$ cat src/rtl/shared_mem_arbiter.sv
// Arbitrates NUM_PORTS requesters onto one single-ported memory with a registered req/gnt handshake.
// Accesses last MEM_LAT cycles; define ARB_ROUND_ROBIN_EN for round-robin, otherwise port 0 has fixed priority.
module shared_mem_arbiter #(
  parameter int NUM_PORTS = 2,
  parameter int ADDR_W    = 32,
  parameter int DATA_W    = 32,
  parameter int MEM_LAT   = 1
) (
  input  logic                        clock,
  input  logic                        reset_n,
  input  logic [NUM_PORTS-1:0]        req,
  input  logic [NUM_PORTS-1:0]        we,
  input  logic [NUM_PORTS*ADDR_W-1:0] addr,
  input  logic [NUM_PORTS*DATA_W-1:0] wdata,
  output logic [NUM_PORTS-1:0]        gnt,
  output logic [NUM_PORTS-1:0]        rvalid,
  output logic [DATA_W-1:0]           rdata,
  output logic [NUM_PORTS-1:0]        stall,
  output logic [ADDR_W-1:0]           mem_addr,
  output logic [DATA_W-1:0]           mem_wdata,
  output logic                        mem_rd,
  output logic                        mem_wr,
  input  logic [DATA_W-1:0]           mem_rdata
);

  localparam int PW = (NUM_PORTS > 2) ? $clog2(NUM_PORTS) : 1;
  localparam int CW = (MEM_LAT > 1) ? $clog2(MEM_LAT + 1) : 1;

  if (NUM_PORTS < 2 || NUM_PORTS > 8 || MEM_LAT < 1) begin : g_bad_param
    $error("shared_mem_arbiter: NUM_PORTS must be 2..8 and MEM_LAT >= 1");
  end

  typedef enum logic {IDLE, ACCESS} state_t;

  state_t               state_q;
  logic [CW-1:0]        cnt_q;
  logic [PW-1:0]        sel_q;
  logic [NUM_PORTS-1:0] rd_pend_q;
  logic [NUM_PORTS-1:0] gnt_q;
  logic [NUM_PORTS-1:0] rvalid_q;
  logic [DATA_W-1:0]    rdata_q;
  logic [ADDR_W-1:0]    mem_addr_q;
  logic [DATA_W-1:0]    mem_wdata_q;
  logic                 mem_rd_q;
  logic                 mem_wr_q;

  logic                 any_req;
  logic [PW-1:0]        win_d;
  logic [ADDR_W-1:0]    win_addr;
  logic [DATA_W-1:0]    win_wdata;
  logic                 win_we;

  assign any_req = |req;

`ifdef ARB_ROUND_ROBIN_EN
  logic [PW-1:0] rr_ptr_q;
  logic [PW-1:0] rr_ptr_d;
  logic          found;

  // Search starts at rr_ptr_q and wraps; the first requester seen wins.
  always_comb begin
    win_d = rr_ptr_q;
    found = 1'b0;
    for (int k = 0; k < NUM_PORTS; k++) begin
      if (!found && req[(int'(rr_ptr_q) + k) % NUM_PORTS]) begin
        win_d = PW'((int'(rr_ptr_q) + k) % NUM_PORTS);
        found = 1'b1;
      end
    end
    rr_ptr_d = PW'((int'(win_d) + 1) % NUM_PORTS);
  end

  always_ff @(posedge clock) begin
    if (!reset_n) begin
      rr_ptr_q <= '0;
    end else if (state_q == IDLE && any_req) begin
      rr_ptr_q <= rr_ptr_d;
    end
  end
`else
  always_comb begin
    win_d = '0;
    for (int k = NUM_PORTS - 1; k >= 0; k--) begin
      if (req[k]) win_d = PW'(k);
    end
  end
`endif

  always_comb begin
    win_addr  = addr[ADDR_W-1:0];
    win_wdata = wdata[DATA_W-1:0];
    win_we    = we[0];
    for (int k = 0; k < NUM_PORTS; k++) begin
      if (win_d == PW'(k)) begin
        win_addr  = addr[k*ADDR_W +: ADDR_W];
        win_wdata = wdata[k*DATA_W +: DATA_W];
        win_we    = we[k];
      end
    end
  end

  always_ff @(posedge clock) begin
    if (!reset_n) begin
      state_q     <= IDLE;
      cnt_q       <= '0;
      sel_q       <= '0;
      rd_pend_q   <= '0;
      gnt_q       <= '0;
      rvalid_q    <= '0;
      rdata_q     <= '0;
      mem_addr_q  <= '0;
      mem_wdata_q <= '0;
      mem_rd_q    <= 1'b0;
      mem_wr_q    <= 1'b0;
    end else begin
      gnt_q    <= '0;
      rvalid_q <= '0;
      case (state_q)
        IDLE: begin
          if (any_req) begin
            state_q            <= ACCESS;
            sel_q              <= win_d;
            mem_addr_q         <= win_addr;
            mem_wdata_q        <= win_wdata;
            mem_rd_q           <= ~win_we;
            mem_wr_q           <= win_we;
            gnt_q[win_d]       <= 1'b1;
            rd_pend_q[win_d]   <= ~win_we;
            cnt_q              <= CW'(MEM_LAT);
          end
        end
        ACCESS: begin
          cnt_q <= cnt_q - CW'(1);
          // Last access cycle: memory data is valid now, so capture it and release the bus.
          if (cnt_q == CW'(1)) begin
            state_q  <= IDLE;
            mem_rd_q <= 1'b0;
            mem_wr_q <= 1'b0;
            if (mem_rd_q) begin
              rdata_q          <= mem_rdata;
              rvalid_q[sel_q]  <= 1'b1;
              rd_pend_q[sel_q] <= 1'b0;
            end
          end
        end
        default: state_q <= IDLE;
      endcase
    end
  end

  assign gnt       = gnt_q;
  assign rvalid    = rvalid_q;
  assign rdata     = rdata_q;
  assign mem_addr  = mem_addr_q;
  assign mem_wdata = mem_wdata_q;
  assign mem_rd    = mem_rd_q;
  assign mem_wr    = mem_wr_q;
  assign stall     = (req & ~gnt_q) | (rd_pend_q & ~rvalid_q);

endmodule

$ cat config.mk
export PLATFORM = asap7
export DESIGN_NAME = shared_mem_arbiter
export DESIGN_NICKNAME = d
export VERILOG_FILES = /design/src/rtl/shared_mem_arbiter.sv
export SDC_FILE = /design/constraint.sdc
export NUM_CORES = 1
export LEC_CHECK = 0
export ABC_AREA = 1
export BUFFER_PORTS_ARGS = -buffer_cell BUFx2_ASAP7_75t_R
export CAP_MARGIN = 25
export CORE_MARGIN = 1
export CORE_UTILIZATION = 50
export CORNER = BC
export CTS_BUF_LIST = BUFx2_ASAP7_75t_R BUFx4_ASAP7_75t_R BUFx8_ASAP7_75t_R
export DETAILED_ROUTE_END_ITERATION = 10
export GPL_ROUTABILITY_DRIVEN = 0
export GPL_TIMING_DRIVEN = 0
export PLACE_DENSITY = 0.83
export SYNTH_ARGS = -nofsm -noshare
export SYNTH_HDL_FRONTEND = slang
export SYNTH_SLANG_ARGS = --single-unit
export TNS_END_PERCENT = 1
$ cat constraint.sdc
# times in ps, capacitances in fF
create_clock -name clock -period 290 [get_ports clock]
set_input_delay 14.5 -clock clock [delete_from_list [all_inputs] [get_ports clock]]
set_output_delay 14.5 -clock clock [all_outputs]
set_load 2 [all_outputs]
## After elaboration in Yosys (flattened, before gate mapping)

Cells that the tools add are included.

| cells by class | value |
|---|---|
| reductions and logical operators | 9 |
| add/sub/neg operators | 1 |
| mux-type cells | 24 |
| $lt $le $gt $ge | 4 |
| eq/ne operators | 3 |
| bitwise gates (word level) | 11 |

Operator list:

| operator | count |
|---|---|
| $mux 32 | 2 |
| $mux 1 | 11 |
| $pmux 1 s2 | 4 |
| $and 2x2->2 | 3 |
| $mux 2 | 3 |
| $not 2->2 | 3 |
| $reduce_and 3->1 | 2 |
| $lt 1x2->1 const B | 2 |
| $ne 2x1->1 const B | 2 |
| $not 1->1 | 4 |
| $pmux 2 s2 | 1 |
| $reduce_and 2->1 | 2 |
| $reduce_and 4->1 | 1 |
| $reduce_or 3->1 | 1 |
| $bwmux 2 | 1 |
| $demux 1 s1 | 2 |
| $ge 1x1->1 const B | 2 |
| $logic_and 1x1->1 | 2 |
| $ne 2x2->1 const B | 1 |
| $or 2x2->2 | 1 |
| $reduce_or 2->1 | 1 |
| $sub 1x1->1 const B | 1 |

| storage, ports and cells | value |
|---|---|
| input port bits | 166 |
| flip-flop bits (word level) | 107 |
| output and inout port bits | 104 |

## Longest topological paths before layout

Gate-level depths: netlist of run 1.

| logic depth | value |
|---|---|
| depth in word-level cells | 9 |
| mapped depth | 7 |
| depth with buffers taken out | 6 |

## Worst setup path before layout of run 1

OpenSTA, ideal clock, no wires.

| path | value |
|---|---|
| path type | register to register |
| from | reg state_q |
| to | reg mem_addr_q[10] (netlist: mem_addr[10]) |
| cell stages (with the launch flop) | 8 |
| slack | 135.0 ps |
| arrival time | 140.1 ps |
| data required time | 275.1 ps |
| path buffers | 3 |
| cell sequence | DFFHQNx1 -> BUFx4f -> OAI21x1 -> BUFx6f -> BUFx6f -> AO21x1 -> AO21x1 -> INVx2 |

| between the ends | value |
|---|---|
| cells in the longest elaborated chain, start to end | 2 |

Ends and longest elaborated chain:

| what | line | RTL |
|---|---|---|
| start: declaration | 35 | `state_t state_q;` |
| start signal: assignment | 104 | `state_q <= IDLE;` |
| start signal: assignment | 121 | `state_q <= ACCESS;` |
| start signal: assignment | 136 | `state_q <= IDLE;` |
| $not 1->1 (no line) | - |  |
| $reduce_and 2->1 (no line) | - |  |
| end signal: assignment | 123 | `mem_addr_q <= win_addr;` |
| end: declaration | 42 | `logic [ADDR_W-1:0] mem_addr_q;` |

Every way passes these cells.
A chain may end at the register's enable or synchronous reset.

## Worst setup path in the final report of run 1

| path | value |
|---|---|
| from | reg state_q |
| to | reg mem_wdata_q[17] (netlist: mem_wdata[17]) |

| between the ends | value |
|---|---|
| cells in the longest elaborated chain, start to end | 2 |

Ends and longest elaborated chain:

| what | line | RTL |
|---|---|---|
| $not 1->1 (no line) | - |  |
| $reduce_and 2->1 (no line) | - |  |
| end signal: assignment | 124 | `mem_wdata_q <= win_wdata;` |
| end: declaration | 43 | `logic [DATA_W-1:0] mem_wdata_q;` |

Every way passes these cells.

==> results.sh, run 1 <==
export IMPL_status="finished, final reports clean"
export IMPL_synthFlopType="DFFHQNx1"
export IMPL_worst_pin_slew_ps=50.65
export IMPL_setup_ws_ps=98.67
export IMPL_num_rows=46
export IMPL_portBuffers=269
export IMPL_use_m3_pct=27.46
export IMPL_synth_compound_area_share_pct=34.44
export IMPL_yosysWarnings=1
export IMPL_drc=0
export IMPL_drive_above_1_share_pct=54.84
export IMPL_finalHoldViolCount=0
export IMPL_yosysTopAreaCell="DFFHQNx1"
export IMPL_die_h_um=14.70
export IMPL_crit_fanout=10
export IMPL_die_w_um=14.70
export IMPL_post_synth_top_count_cell="INVx1"
export IMPL_grt_usage_pct=13.14
export IMPL_startpoint_type="flop"
export IMPL_root_buffer="BUFx4"
export IMPL_die_area_um2=216.1
export IMPL_cp_arrival_ps=235
export IMPL_crit_path_end_kind="flop"
export IMPL_hold_class="primary input to flop"
export IMPL_nets=1494
export IMPL_switchingPower_uw=492.2
export IMPL_crit_family="buffers and inverters"
export IMPL_area_delta_synth_final_pct=61.96
export IMPL_drtIter0Drc=122
export IMPL_p_comb_share_pct=36.7
export IMPL_switching_share_pct=32.76
export IMPL_slowest_stage="DFFHQNx1"
export IMPL_clkPwrFrac_pct=20.6
export IMPL_tns_ps=0
export IMPL_start_util_pct=51.38
export IMPL_yosys_top_cells_count="INVx1 (140), AO21x1 (129), DFFHQNx1 (107), AOI21x1 (99), NAND2x1 (70)"
export IMPL_ant_nets=0
export IMPL_dr_pass1_iters=4
export IMPL_synth_fa_ha_area_share_pct=0
export IMPL_cpPeakStageDelay_ps=40
export IMPL_setup_viol=0
export IMPL_synth_xor_area_share_pct=0
export IMPL_skew_ps=2.752
export IMPL_post_place_ws_ps=124.9
export IMPL_postCtsSetupBuffers=0
export IMPL_post_synth_and_or_nand_nor_area_fraction_pct=10.18
export IMPL_power_leakage_uw=0.07476
export IMPL_drv_cap=0
export IMPL_required_ps=334
export IMPL_clock_path_buffers=2
export IMPL_synthArstFlopShare_pct=0
export IMPL_critPathKind="flop to flop"
export IMPL_syn_area_um2=80.64
export IMPL_cts_num_sinks=107
export IMPL_syn_num_nets=856
export IMPL_grt_busiest_layer="M3"
export IMPL_seq_area_um2=31.20
export IMPL_grt_pass1_vias=7726
export IMPL_seq_area_frac_synth_pct=38.69
export IMPL_cts_tree="built"
export IMPL_wl_per_cell_um=1.948
export IMPL_diodes=0
export IMPL_clk_latency_ps=50
export IMPL_drv_slew=0
export IMPL_path_clk_slew_ps=23
export IMPL_gr_total_overflow=0
export IMPL_io_pins=270
export IMPL_p_int_uw=1010
export IMPL_slew_headroom_pct=84.17
export IMPL_max_freq_ghz=5.227
export IMPL_synth_top_area_share_pct=38.69
export IMPL_synth_area_per_cell_um2=0.1169
export IMPL_cts_buffers=9
export IMPL_via_per_inst=6.053
export IMPL_cts_htree_levels=3
export IMPL_n_fill_cell=579
export IMPL_wirelength_mm=2.776
export IMPL_ir_worst_vdd_v=0.004466
export IMPL_fin_crit_sh_pct=65.97
export IMPL_power_frac_seq_pct=42.7
export IMPL_cp_buffers_inverters=6
export IMPL_powerDensity_nw_per_um2=11500
export IMPL_grt_util_m4_pct=6.905
export IMPL_dpl_hpwl_mm=1.546
export IMPL_crit_chain="BUFx4f, OAI21x1, BUFx6f, BUFx6f, AO21x1, AO21x1, BUFx2, INVx2, BUFx2"
export IMPL_synth_comb_area_leader="compound AO/OA/AOI/OAI gates"
export IMPL_rsz0062_at_grt="no"
export IMPL_cts_resized=0
export IMPL_grt_max_degree=18
export IMPL_fin_crit_ps=191.3
export IMPL_grt_pass1_wl_mm=3.596
export IMPL_synth_ff_latch_count=107
export IMPL_multi_input_area_um2=35.98
export IMPL_num_vias=8625
export IMPL_yosys_top_cells_area="DFFHQNx1 (39%), AOI21x1 (14%), AO21x1 (14%)"
export IMPL_design_core_area_um2=156.9
export IMPL_m2_usage_pct=24.05
export IMPL_syn_inst=690
export IMPL_synth_cell_type_count=23
## cell type report
cell class / instances / area share (%)
multi-input cells: 359 / 27.55
plain buffers: 46 / 3.885
repair buffers: 627 / 35.00
clock inverters: 6 / 0.3684
flip-flops and latches: 107 / 23.89
well taps: 92 / 2.054
inverters: 178 / 6.419
clock buffers: 10 / 0.8372
## state kept, by name (all words and copies together) (netlist names)
name and cells:
mem_rd 1, mem_wr 1, cnt_q 1, mem_addr 32, rdata 32, sel_q 1
gnt 2, mem_wdata 32, rvalid 2, state_q 1, rd_pend_q 2
## worst paths after layout
path | start | to | slack [ps] | cells past startpoint
setup reg to reg | state_q$_SDFF_PN0_ | mem_wdata[17]$_SDFFE_PN0P_ | 99 | 9
setup / recovery | state_q$_SDFF_PN0_ | mem_wdata[17]$_SDFFE_PN0P_ | 99 | 9
hold / removal | req[1] | gnt[1]$_SDFF_PP0_ | 4 | 3
hold reg to reg | rdata[30]$_SDFFE_PN0P_ | rdata[30]$_SDFFE_PN0P_ | 37 | 1
## per-stage QoR
step | total power (uW) | hold slack, ps | instances | cell area (um2) | util [%]
final | 1502 | 3.992 | 1425 | 130.6 | 83.22
after global routing | 1537 | 2.189 | 1425 | 130.6 | 83.22
after CTS | 1416 | -15.51 | 1282 | 120.2 | 76.58
after detailed placement | 1055 | 30.13 | 1051 | 102.9 | 65.59
after global placement | 1053 | 29.97 | 1051 | 102.9 | 65.59
after floorplan | 922.0 | 16.92 | 690 | 80.64 | -
## logic make-up after synthesis
kind of cell,count (synthesis)
AOI/OAI and AO/OA,270
buffers and inverters,224
DFF,107
and+or+nand+nor,89
## power groups by stage
stage / registers [uW] / logic, uW / clock network, uW
5_1_grt: 644 / 571 / 322
3_5_place_dp: 661 / 394 / 0
6_report: 641 / 552 / 309
2_1_floorplan: 658 / 264 / 0
4_1_cts: 639 / 474 / 303
3_3_place_gp: 660 / 393 / 0
## repair_timing
item,4_1_cts,5_1_grt
endpoints found under the setup margin,0,0
hold endpoints to repair,100,38
hold buffers,215,143
## routing by layer
metal / part of all wire (%) / wire length, um
M3: 52 / 1446
M5: 7.0 / 195
M7: 0.072 / 2
M6: 0 / 0
M2: 28 / 791
M4: 12 / 339
## worst reg2reg max path, stage by stage, from the launching register on
cell      delay, ps
DFFHQNx1         40
BUFx4f           18
OAI21x1          15
BUFx6f           23
BUFx6f           19
AO21x1           20
AO21x1           18
BUFx2            15
INVx2             5
BUFx2            12
## cells in the final DEF (no fill, tap or decap)
cell / n
OAI22x1: 1
INVx4: 2
NOR2x1: 8
AO21x1: 129
NOR2x2: 1
BUFx2: 643
INVx2: 37
INVx6: 1
OAI21x1: 40
DFFHQNx1: 107
INVx1: 140
BUFx3: 7
BUFx8: 1
NAND3x1: 4
BUFx4f: 6
NAND2x1: 70
AO22x1: 1
AOI21x1: 99
NOR3x1: 1
AND2x2: 3
OR3x1: 1
INVx3: 4
BUFx6f: 16
AND3x1: 1
BUFx12f: 1
BUFx4: 9
(Power assumes the default switching activity.)
==> run 2, diff against run 1 <==
--- a/config.mk
+++ b/config.mk
@@ -5,7 +5,7 @@
 export SDC_FILE = /design/constraint.sdc
 export NUM_CORES = 1
 export LEC_CHECK = 0
-export ABC_AREA = 1
+export ABC_AREA = 0
 export BUFFER_PORTS_ARGS = -buffer_cell BUFx2_ASAP7_75t_R
 export CAP_MARGIN = 25
 export CORE_MARGIN = 1
@@ -15,7 +15,7 @@
 export DETAILED_ROUTE_END_ITERATION = 10
 export GPL_ROUTABILITY_DRIVEN = 0
 export GPL_TIMING_DRIVEN = 0
-export PLACE_DENSITY = 0.83
+export PLACE_DENSITY = 0.84
 export SYNTH_ARGS = -nofsm -noshare
 export SYNTH_HDL_FRONTEND = slang
 export SYNTH_SLANG_ARGS = --single-unit
==> constraint.sdc (replaced) <==
# times in ps, capacitances in fF
create_clock -name clock -period 180 [get_ports clock]
set_input_delay 9 -clock clock [delete_from_list [all_inputs] [get_ports clock]]
set_output_delay 9 -clock clock [all_outputs]
set_load 2 [all_outputs]
==> run 2 against run 1 <==
Fmax grew 11%; clock skew grew 0.16 ps; setup slack lost 92 ps; critical endpoint is now mem_wdata[18]$_SDFFE_PN0P_.
==> results.sh, run 2 <==
export IMPL_status="finished, final reports clean"
export IMPL_nets=1266
export IMPL_setup_viol=0
export IMPL_rsz0062_at_grt="no"
export IMPL_seq_area_frac_synth_pct=41.72
export IMPL_die_w_um=14.23
export IMPL_fin_crit_sh_pct=96.04
export IMPL_drtIter0Drc=150
export IMPL_ir_worst_vdd_v=0.006580
export IMPL_design_core_area_um2=144.3
export IMPL_yosys_top_cells_count="DFFHQNx1 (107), INVx1 (107), OA211x2 (97), AO21x1 (68), NAND2x1 (65)"
export IMPL_via_per_inst=6.287
export IMPL_grt_pass1_vias=7339
export IMPL_path_clk_slew_ps=25
export IMPL_cts_buffers=9
export IMPL_final_common_cell="BUFx2"
export IMPL_synth_top_area_share_pct=41.72
export IMPL_tns_ps=0
export IMPL_clk_latency_ps=50
export IMPL_syn_area_um2=74.78
export IMPL_synth_area_per_cell_um2=0.1216
export IMPL_cts_tree="built"
export IMPL_root_buffer="BUFx4"
export IMPL_max_freq_ghz=5.785
export IMPL_yosysWarnings=1
export IMPL_powerDensity_nw_per_um2=19510
export IMPL_start_util_pct=51.81
export IMPL_synthFlopType="DFFHQNx1"
export IMPL_hold_class="primary input to flop"
export IMPL_dr_pass1_iters=4
export IMPL_most_common_layout_cells="BUFx2 (494), INVx1 (107), DFFHQNx1 (107)"
export IMPL_io_pins=270
export IMPL_required_ps=223
export IMPL_fin_util_pct=78.80
export IMPL_power_uw=2219
export IMPL_dpl_hpwl_mm=1.518
export IMPL_syn_inst=615
export IMPL_skew_ps=2.908
export IMPL_drv_cap=0
export IMPL_power_leakage_uw=0.07355
export IMPL_wirelength_mm=2.299
export IMPL_n_fill_cell=656
export IMPL_crit_path_end_kind="flop"
export IMPL_die_area_um2=202.5
export IMPL_yosysTopAreaCell="DFFHQNx1"
export IMPL_portBuffers=268
export IMPL_grt_pass1_wl_mm=3.455
export IMPL_drive_above_1_share_pct=66.52
export IMPL_fin_crit_ps=172.9
export IMPL_num_vias=7500
export IMPL_worst_pin_slew_ps=42.34
export IMPL_critPathKind="flop to flop"
export IMPL_synthArstFlopShare_pct=0
export IMPL_diodes=0
export IMPL_drc=0
export IMPL_drv_slew=0
export IMPL_slew_headroom_pct=86.77
export IMPL_whs_ps=1.616
export IMPL_num_rows=44
export IMPL_clock_path_buffers=2
export IMPL_yosys_top_cells_area="DFFHQNx1 (42%), OA211x2 (15%), AO21x1 (8.0%)"
export IMPL_syn_num_nets=781
export IMPL_grt_max_degree=19
export IMPL_cts_num_sinks=107
export IMPL_gr_total_overflow=0
export IMPL_cts_htree_levels=3
export IMPL_synth_ff_latch_count=107
export IMPL_cp_arrival_ps=216
export IMPL_area_delta_synth_final_pct=52.10
export IMPL_die_h_um=14.23
export IMPL_finalHoldViolCount=0
export IMPL_synth_cell_type_count=26
export IMPL_grt_usage_pct=13.55
export IMPL_startpoint_type="flop"
export IMPL_ant_nets=0
export IMPL_crit_fanout=10
export IMPL_wl_per_cell_um=1.927
run 2: cell count changes in the layout (fill, tap and decap cells not counted), moves of 6 or more:
cell / change
OR2x2: +34
OAI21x1: -39
BUFx2: -149
AOI21x1: -98
INVx2: -37
OA211x2: +97
INVx1: -33
AND2x2: +60
AO21x1: -61
NOR2x1: -6
AND3x1: +8
run 2: through the flow:
step                      cell area [um2]  cells  setup WS, ps
after floorplan                     74.78    615         27.33
after global placement              96.88    971         14.11
after detailed placement            96.88    971         14.20
after CTS                           112.4   1176         5.744
after global routing                113.7   1193         1.125
final                               113.7   1193         7.135
run 2: final timing paths:
check / slack [ps] / end / cells after the start / startpoint
setup / recovery: 7 / mem_wdata[18]$_SDFFE_PN0P_ / 7 / state_q$_SDFF_PN0_
hold / removal: 2 / mem_addr[28]$_SDFFE_PN0P_ / 4 / addr[60]
setup reg to reg: 7 / mem_wdata[18]$_SDFFE_PN0P_ / 7 / state_q$_SDFF_PN0_
hold reg to reg: 41 / rvalid[0]$_SDFF_PN0_ / 1 / sel_q$_SDFFE_PN0P_
run 2: per-layer routing:
layer | global-route usage (%) | wire, um | vias to the layer above
M1 | - | - | 2955
M4 | 8.300 | 373 | 139
M5 | 5.292 | 123 | 0
M6 | 0 | 0 | 0
M7 | 0 | 0 | -
M2 | 26.69 | 743 | 3751
M3 | 26.32 | 1058 | 655
run 2: critical path: stages (launching register included):
cell and delay, ps:
DFFHQNx1 42, BUFx6f 15, OAI21x1 18, BUFx6f 22, BUFx6f 18, NAND2x1 11, OA211x2 21, BUFx2 13
run 2: timing repair:
| item | in CTS | in global routing |
|---|---|---|
| resized for setup | 0 | 2 |
| endpoints found under the hold margin | 103 | 15 |
| setup buffers | 0 | 1 |
| hold buffers | 189 | 15 |
| endpoints found under the setup margin | 0 | 29 |
run 2: power breakdown:
group	total (uW)	internal (uW)	switching, uW
Sequential	1030	981	45.8
Clock	484	149	335
Combinational	708	417	291
run 2: area by class of cell:
| class | count | area, um2 | share of cell area (%) |
|---|---|---|---|
| clock buffers | 9 | 0.9185 | 0.8076 |
| well taps | 88 | 2.566 | 2.256 |
| multi-input cells | 353 | 34.25 | 30.11 |
| clock inverters | 7 | 0.8311 | 0.7307 |
| repair buffers | 474 | 34.64 | 30.46 |
| plain buffers | 47 | 4.578 | 4.025 |
| inverters | 108 | 4.753 | 4.179 |
| flip-flops and latches | 107 | 31.20 | 27.43 |
run 2: cell families (layout without fill, tap and decap cells):
logic type	Yosys count	after routing	synth area share, %
buffers and inverters	155	645	12.48
AND/OR/NAND/NOR	181	181	21.45
AO/OA/AOI/OAI	172	172	24.35
flip-flops	107	107	41.72
==> run 3, diff against run 2 <==
--- a/config.mk
+++ b/config.mk
@@ -16,6 +16,7 @@
 export GPL_ROUTABILITY_DRIVEN = 0
 export GPL_TIMING_DRIVEN = 0
 export PLACE_DENSITY = 0.84
+export SLEW_MARGIN = 10
 export SYNTH_ARGS = -nofsm -noshare
 export SYNTH_HDL_FRONTEND = slang
 export SYNTH_SLANG_ARGS = --single-unit
==> constraint.sdc (replaced) <==
# times in ps, capacitances in fF
create_clock -name clock -period 180 [get_ports clock]
set_input_delay 0 -clock clock [delete_from_list [all_inputs] [get_ports clock]]
set_output_delay 0 -clock clock [all_outputs]
set_load 2 [all_outputs]
==> run 3 against run 2 <==
Non-clock buffer count increased by 133; via count is 16% higher; global-route usage grew 0.12 points; largest power group unchanged; critical endpoint is now mem_addr[9]$_SDFFE_PN0P_; first-iteration DRC count rose by 19%; wire length is 25% higher; fmax down 3.2%; setup slack lost 5.7 ps; largest cell class unchanged.
==> results.sh, run 3 (synthesis results as in run 2) <==
export IMPL_crit_top_cell="BUFx6f"
export IMPL_via_per_inst=6.562
export IMPL_dr_pass1_iters=5
export IMPL_crit_path_end_kind="flop"
export IMPL_finalHoldViolCount=0
export IMPL_die_h_um=14.23
export IMPL_cts_tree="built"
export IMPL_cts_htree_levels=3
export IMPL_diodes=0
export IMPL_worst_pin_slew_ps=44.54
export IMPL_cpPeakStageDelay_ps=42
export IMPL_rsz0062_at_grt="yes"
export IMPL_die_area_um2=202.5
export IMPL_power_leakage_uw=0.07932
export IMPL_power_uw=2306
export IMPL_most_common_layout_cells="BUFx2 (628), INVx1 (107), DFFHQNx1 (107)"
export IMPL_powerDensity_nw_per_um2=18690
export IMPL_area_delta_synth_final_pct=65.04
export IMPL_wirelength_mm=2.880
export IMPL_skew_ps=3.578
export IMPL_ir_worst_vdd_v=0.006572
export IMPL_start_util_pct=51.81
export IMPL_critPathKind="flop to flop"
export IMPL_fin_crit_sh_pct=99.21
export IMPL_slowest_stage="DFFHQNx1"
export IMPL_final_cell_area_um2=123.4
export IMPL_placed_cell_area_um2=96.88
export IMPL_root_buffer="BUFx4"
export IMPL_path_clk_slew_ps=25
export IMPL_required_ps=224
export IMPL_startpoint_type="flop"
export IMPL_crit_start="state_q$_SDFF_PN0_"
export IMPL_grt_usage_pct=13.67
export IMPL_cp_arrival_ps=222
export IMPL_hold_class="primary input to flop"
export IMPL_dp_cells=971
export IMPL_status="finished, final reports clean"
export IMPL_grt_max_degree=19
export IMPL_nets=1399
export IMPL_grt_pass1_wl_mm=3.469
export IMPL_ant_nets=0
export IMPL_grt_pass1_vias=7284
export IMPL_fin_crit_ps=178.6
export IMPL_worst_r2r_setup_slack_ps=1
export IMPL_final_cells=1326
export IMPL_post_place_ws_ps=14.20
export IMPL_cts_buffers=9
export IMPL_portBuffers=268
export IMPL_cts_num_sinks=107
export IMPL_io_pins=270
export IMPL_crit_fanout=10
export IMPL_crit_chain="BUFx6f, OAI21x1, BUFx6f, BUFx6f, NAND2x1, OA211x2, BUFx2"
export IMPL_final_common_cell="BUFx2"
export IMPL_drv_slew=0
export IMPL_gr_total_overflow=0
export IMPL_wl_per_cell_um=2.172
export IMPL_setup_viol=0
export IMPL_whs_ps=3.043
export IMPL_min_delay_start="addr[45]"
export IMPL_setup_ws_ps=1.424
export IMPL_max_freq_ghz=5.600
export IMPL_drtIter0Drc=178
export IMPL_num_rows=44
export IMPL_die_w_um=14.23
export IMPL_drv_cap=0
export IMPL_num_vias=8701
export IMPL_worstReg2RegStart="state_q$_SDFF_PN0_"
export IMPL_n_fill_cell=535
export IMPL_clk_latency_ps=51
export IMPL_postCtsSetupBuffers=0
export IMPL_drc=0
export IMPL_drive_above_1_share_pct=70.11
export IMPL_dpl_hpwl_mm=1.518
export IMPL_design_core_area_um2=144.3
export IMPL_clock_path_buffers=2
export IMPL_slew_headroom_pct=86.08
## run 3: changes by cell type in the layout (fill, tap and decap cells not counted), sizes merged
cell / previous run / this run
BUF: 530 / 663
## run 3: power breakdown
part	switching [uW]	internal (uW)	leakage, uW
Combinational	329	463	0.0609
Clock	336	149	0.00115
Sequential	49.2	981	0.0173
## run 3: worst max-delay path, delay by kind of cell, from the launching register on
family,cells,cell delay [ps]
flops,1,42
compound gates,2,42
buf+inv,4,71
simple gates,1,11
## run 3: per-stage QoR
| stage | utilization [%] | setup TNS [ps] |
|---|---|---|
| 2_1_floorplan | - | 0 |
| 3_3_place_gp | 67.12 | 0 |
| 3_5_place_dp | 67.12 | 0 |
| 4_1_cts | 78.38 | 0 |
| 5_1_grt | 85.51 | -35.25 |
| 6_report | 85.51 | 0 |
## run 3: cell type report
class	instances	area [um2]	area share [%]
timing repair buffer	607	44.32	35.91
clock buffer	9	0.9185	0.7442
tap	88	2.566	2.079
clock inverter	7	0.8311	0.6734
multi-input combinational	353	34.25	27.75
sequential	107	31.20	25.28
inverter	108	4.753	3.851
buffer	47	4.578	3.709
## run 3: path summary, 6_finish.rpt
kind / cells past startpoint / endpoint
min reg2reg: 1 / rvalid[0]$_SDFF_PN0_
max: 7 / mem_addr[9]$_SDFFE_PN0P_
max reg2reg: 7 / mem_addr[9]$_SDFFE_PN0P_
min: 5 / mem_addr[13]$_SDFFE_PN0P_
## run 3: timing repair
item / 4_1_cts / 5_1_grt
hold buffers: 199 / 139
resized for setup: 0 / 2
hold endpoints to repair: 104 / 97
endpoints found under the setup margin: 0 / 30
## run 3: routing by layer
layer	routed length (um)	global-route usage, %	vias up
M1	-	-	3221
M2	848	26.66	4406
M3	1388	27.12	889
M4	470	8.380	181
M5	169	4.853	4
M6	3	0	0
M7	0	0	-
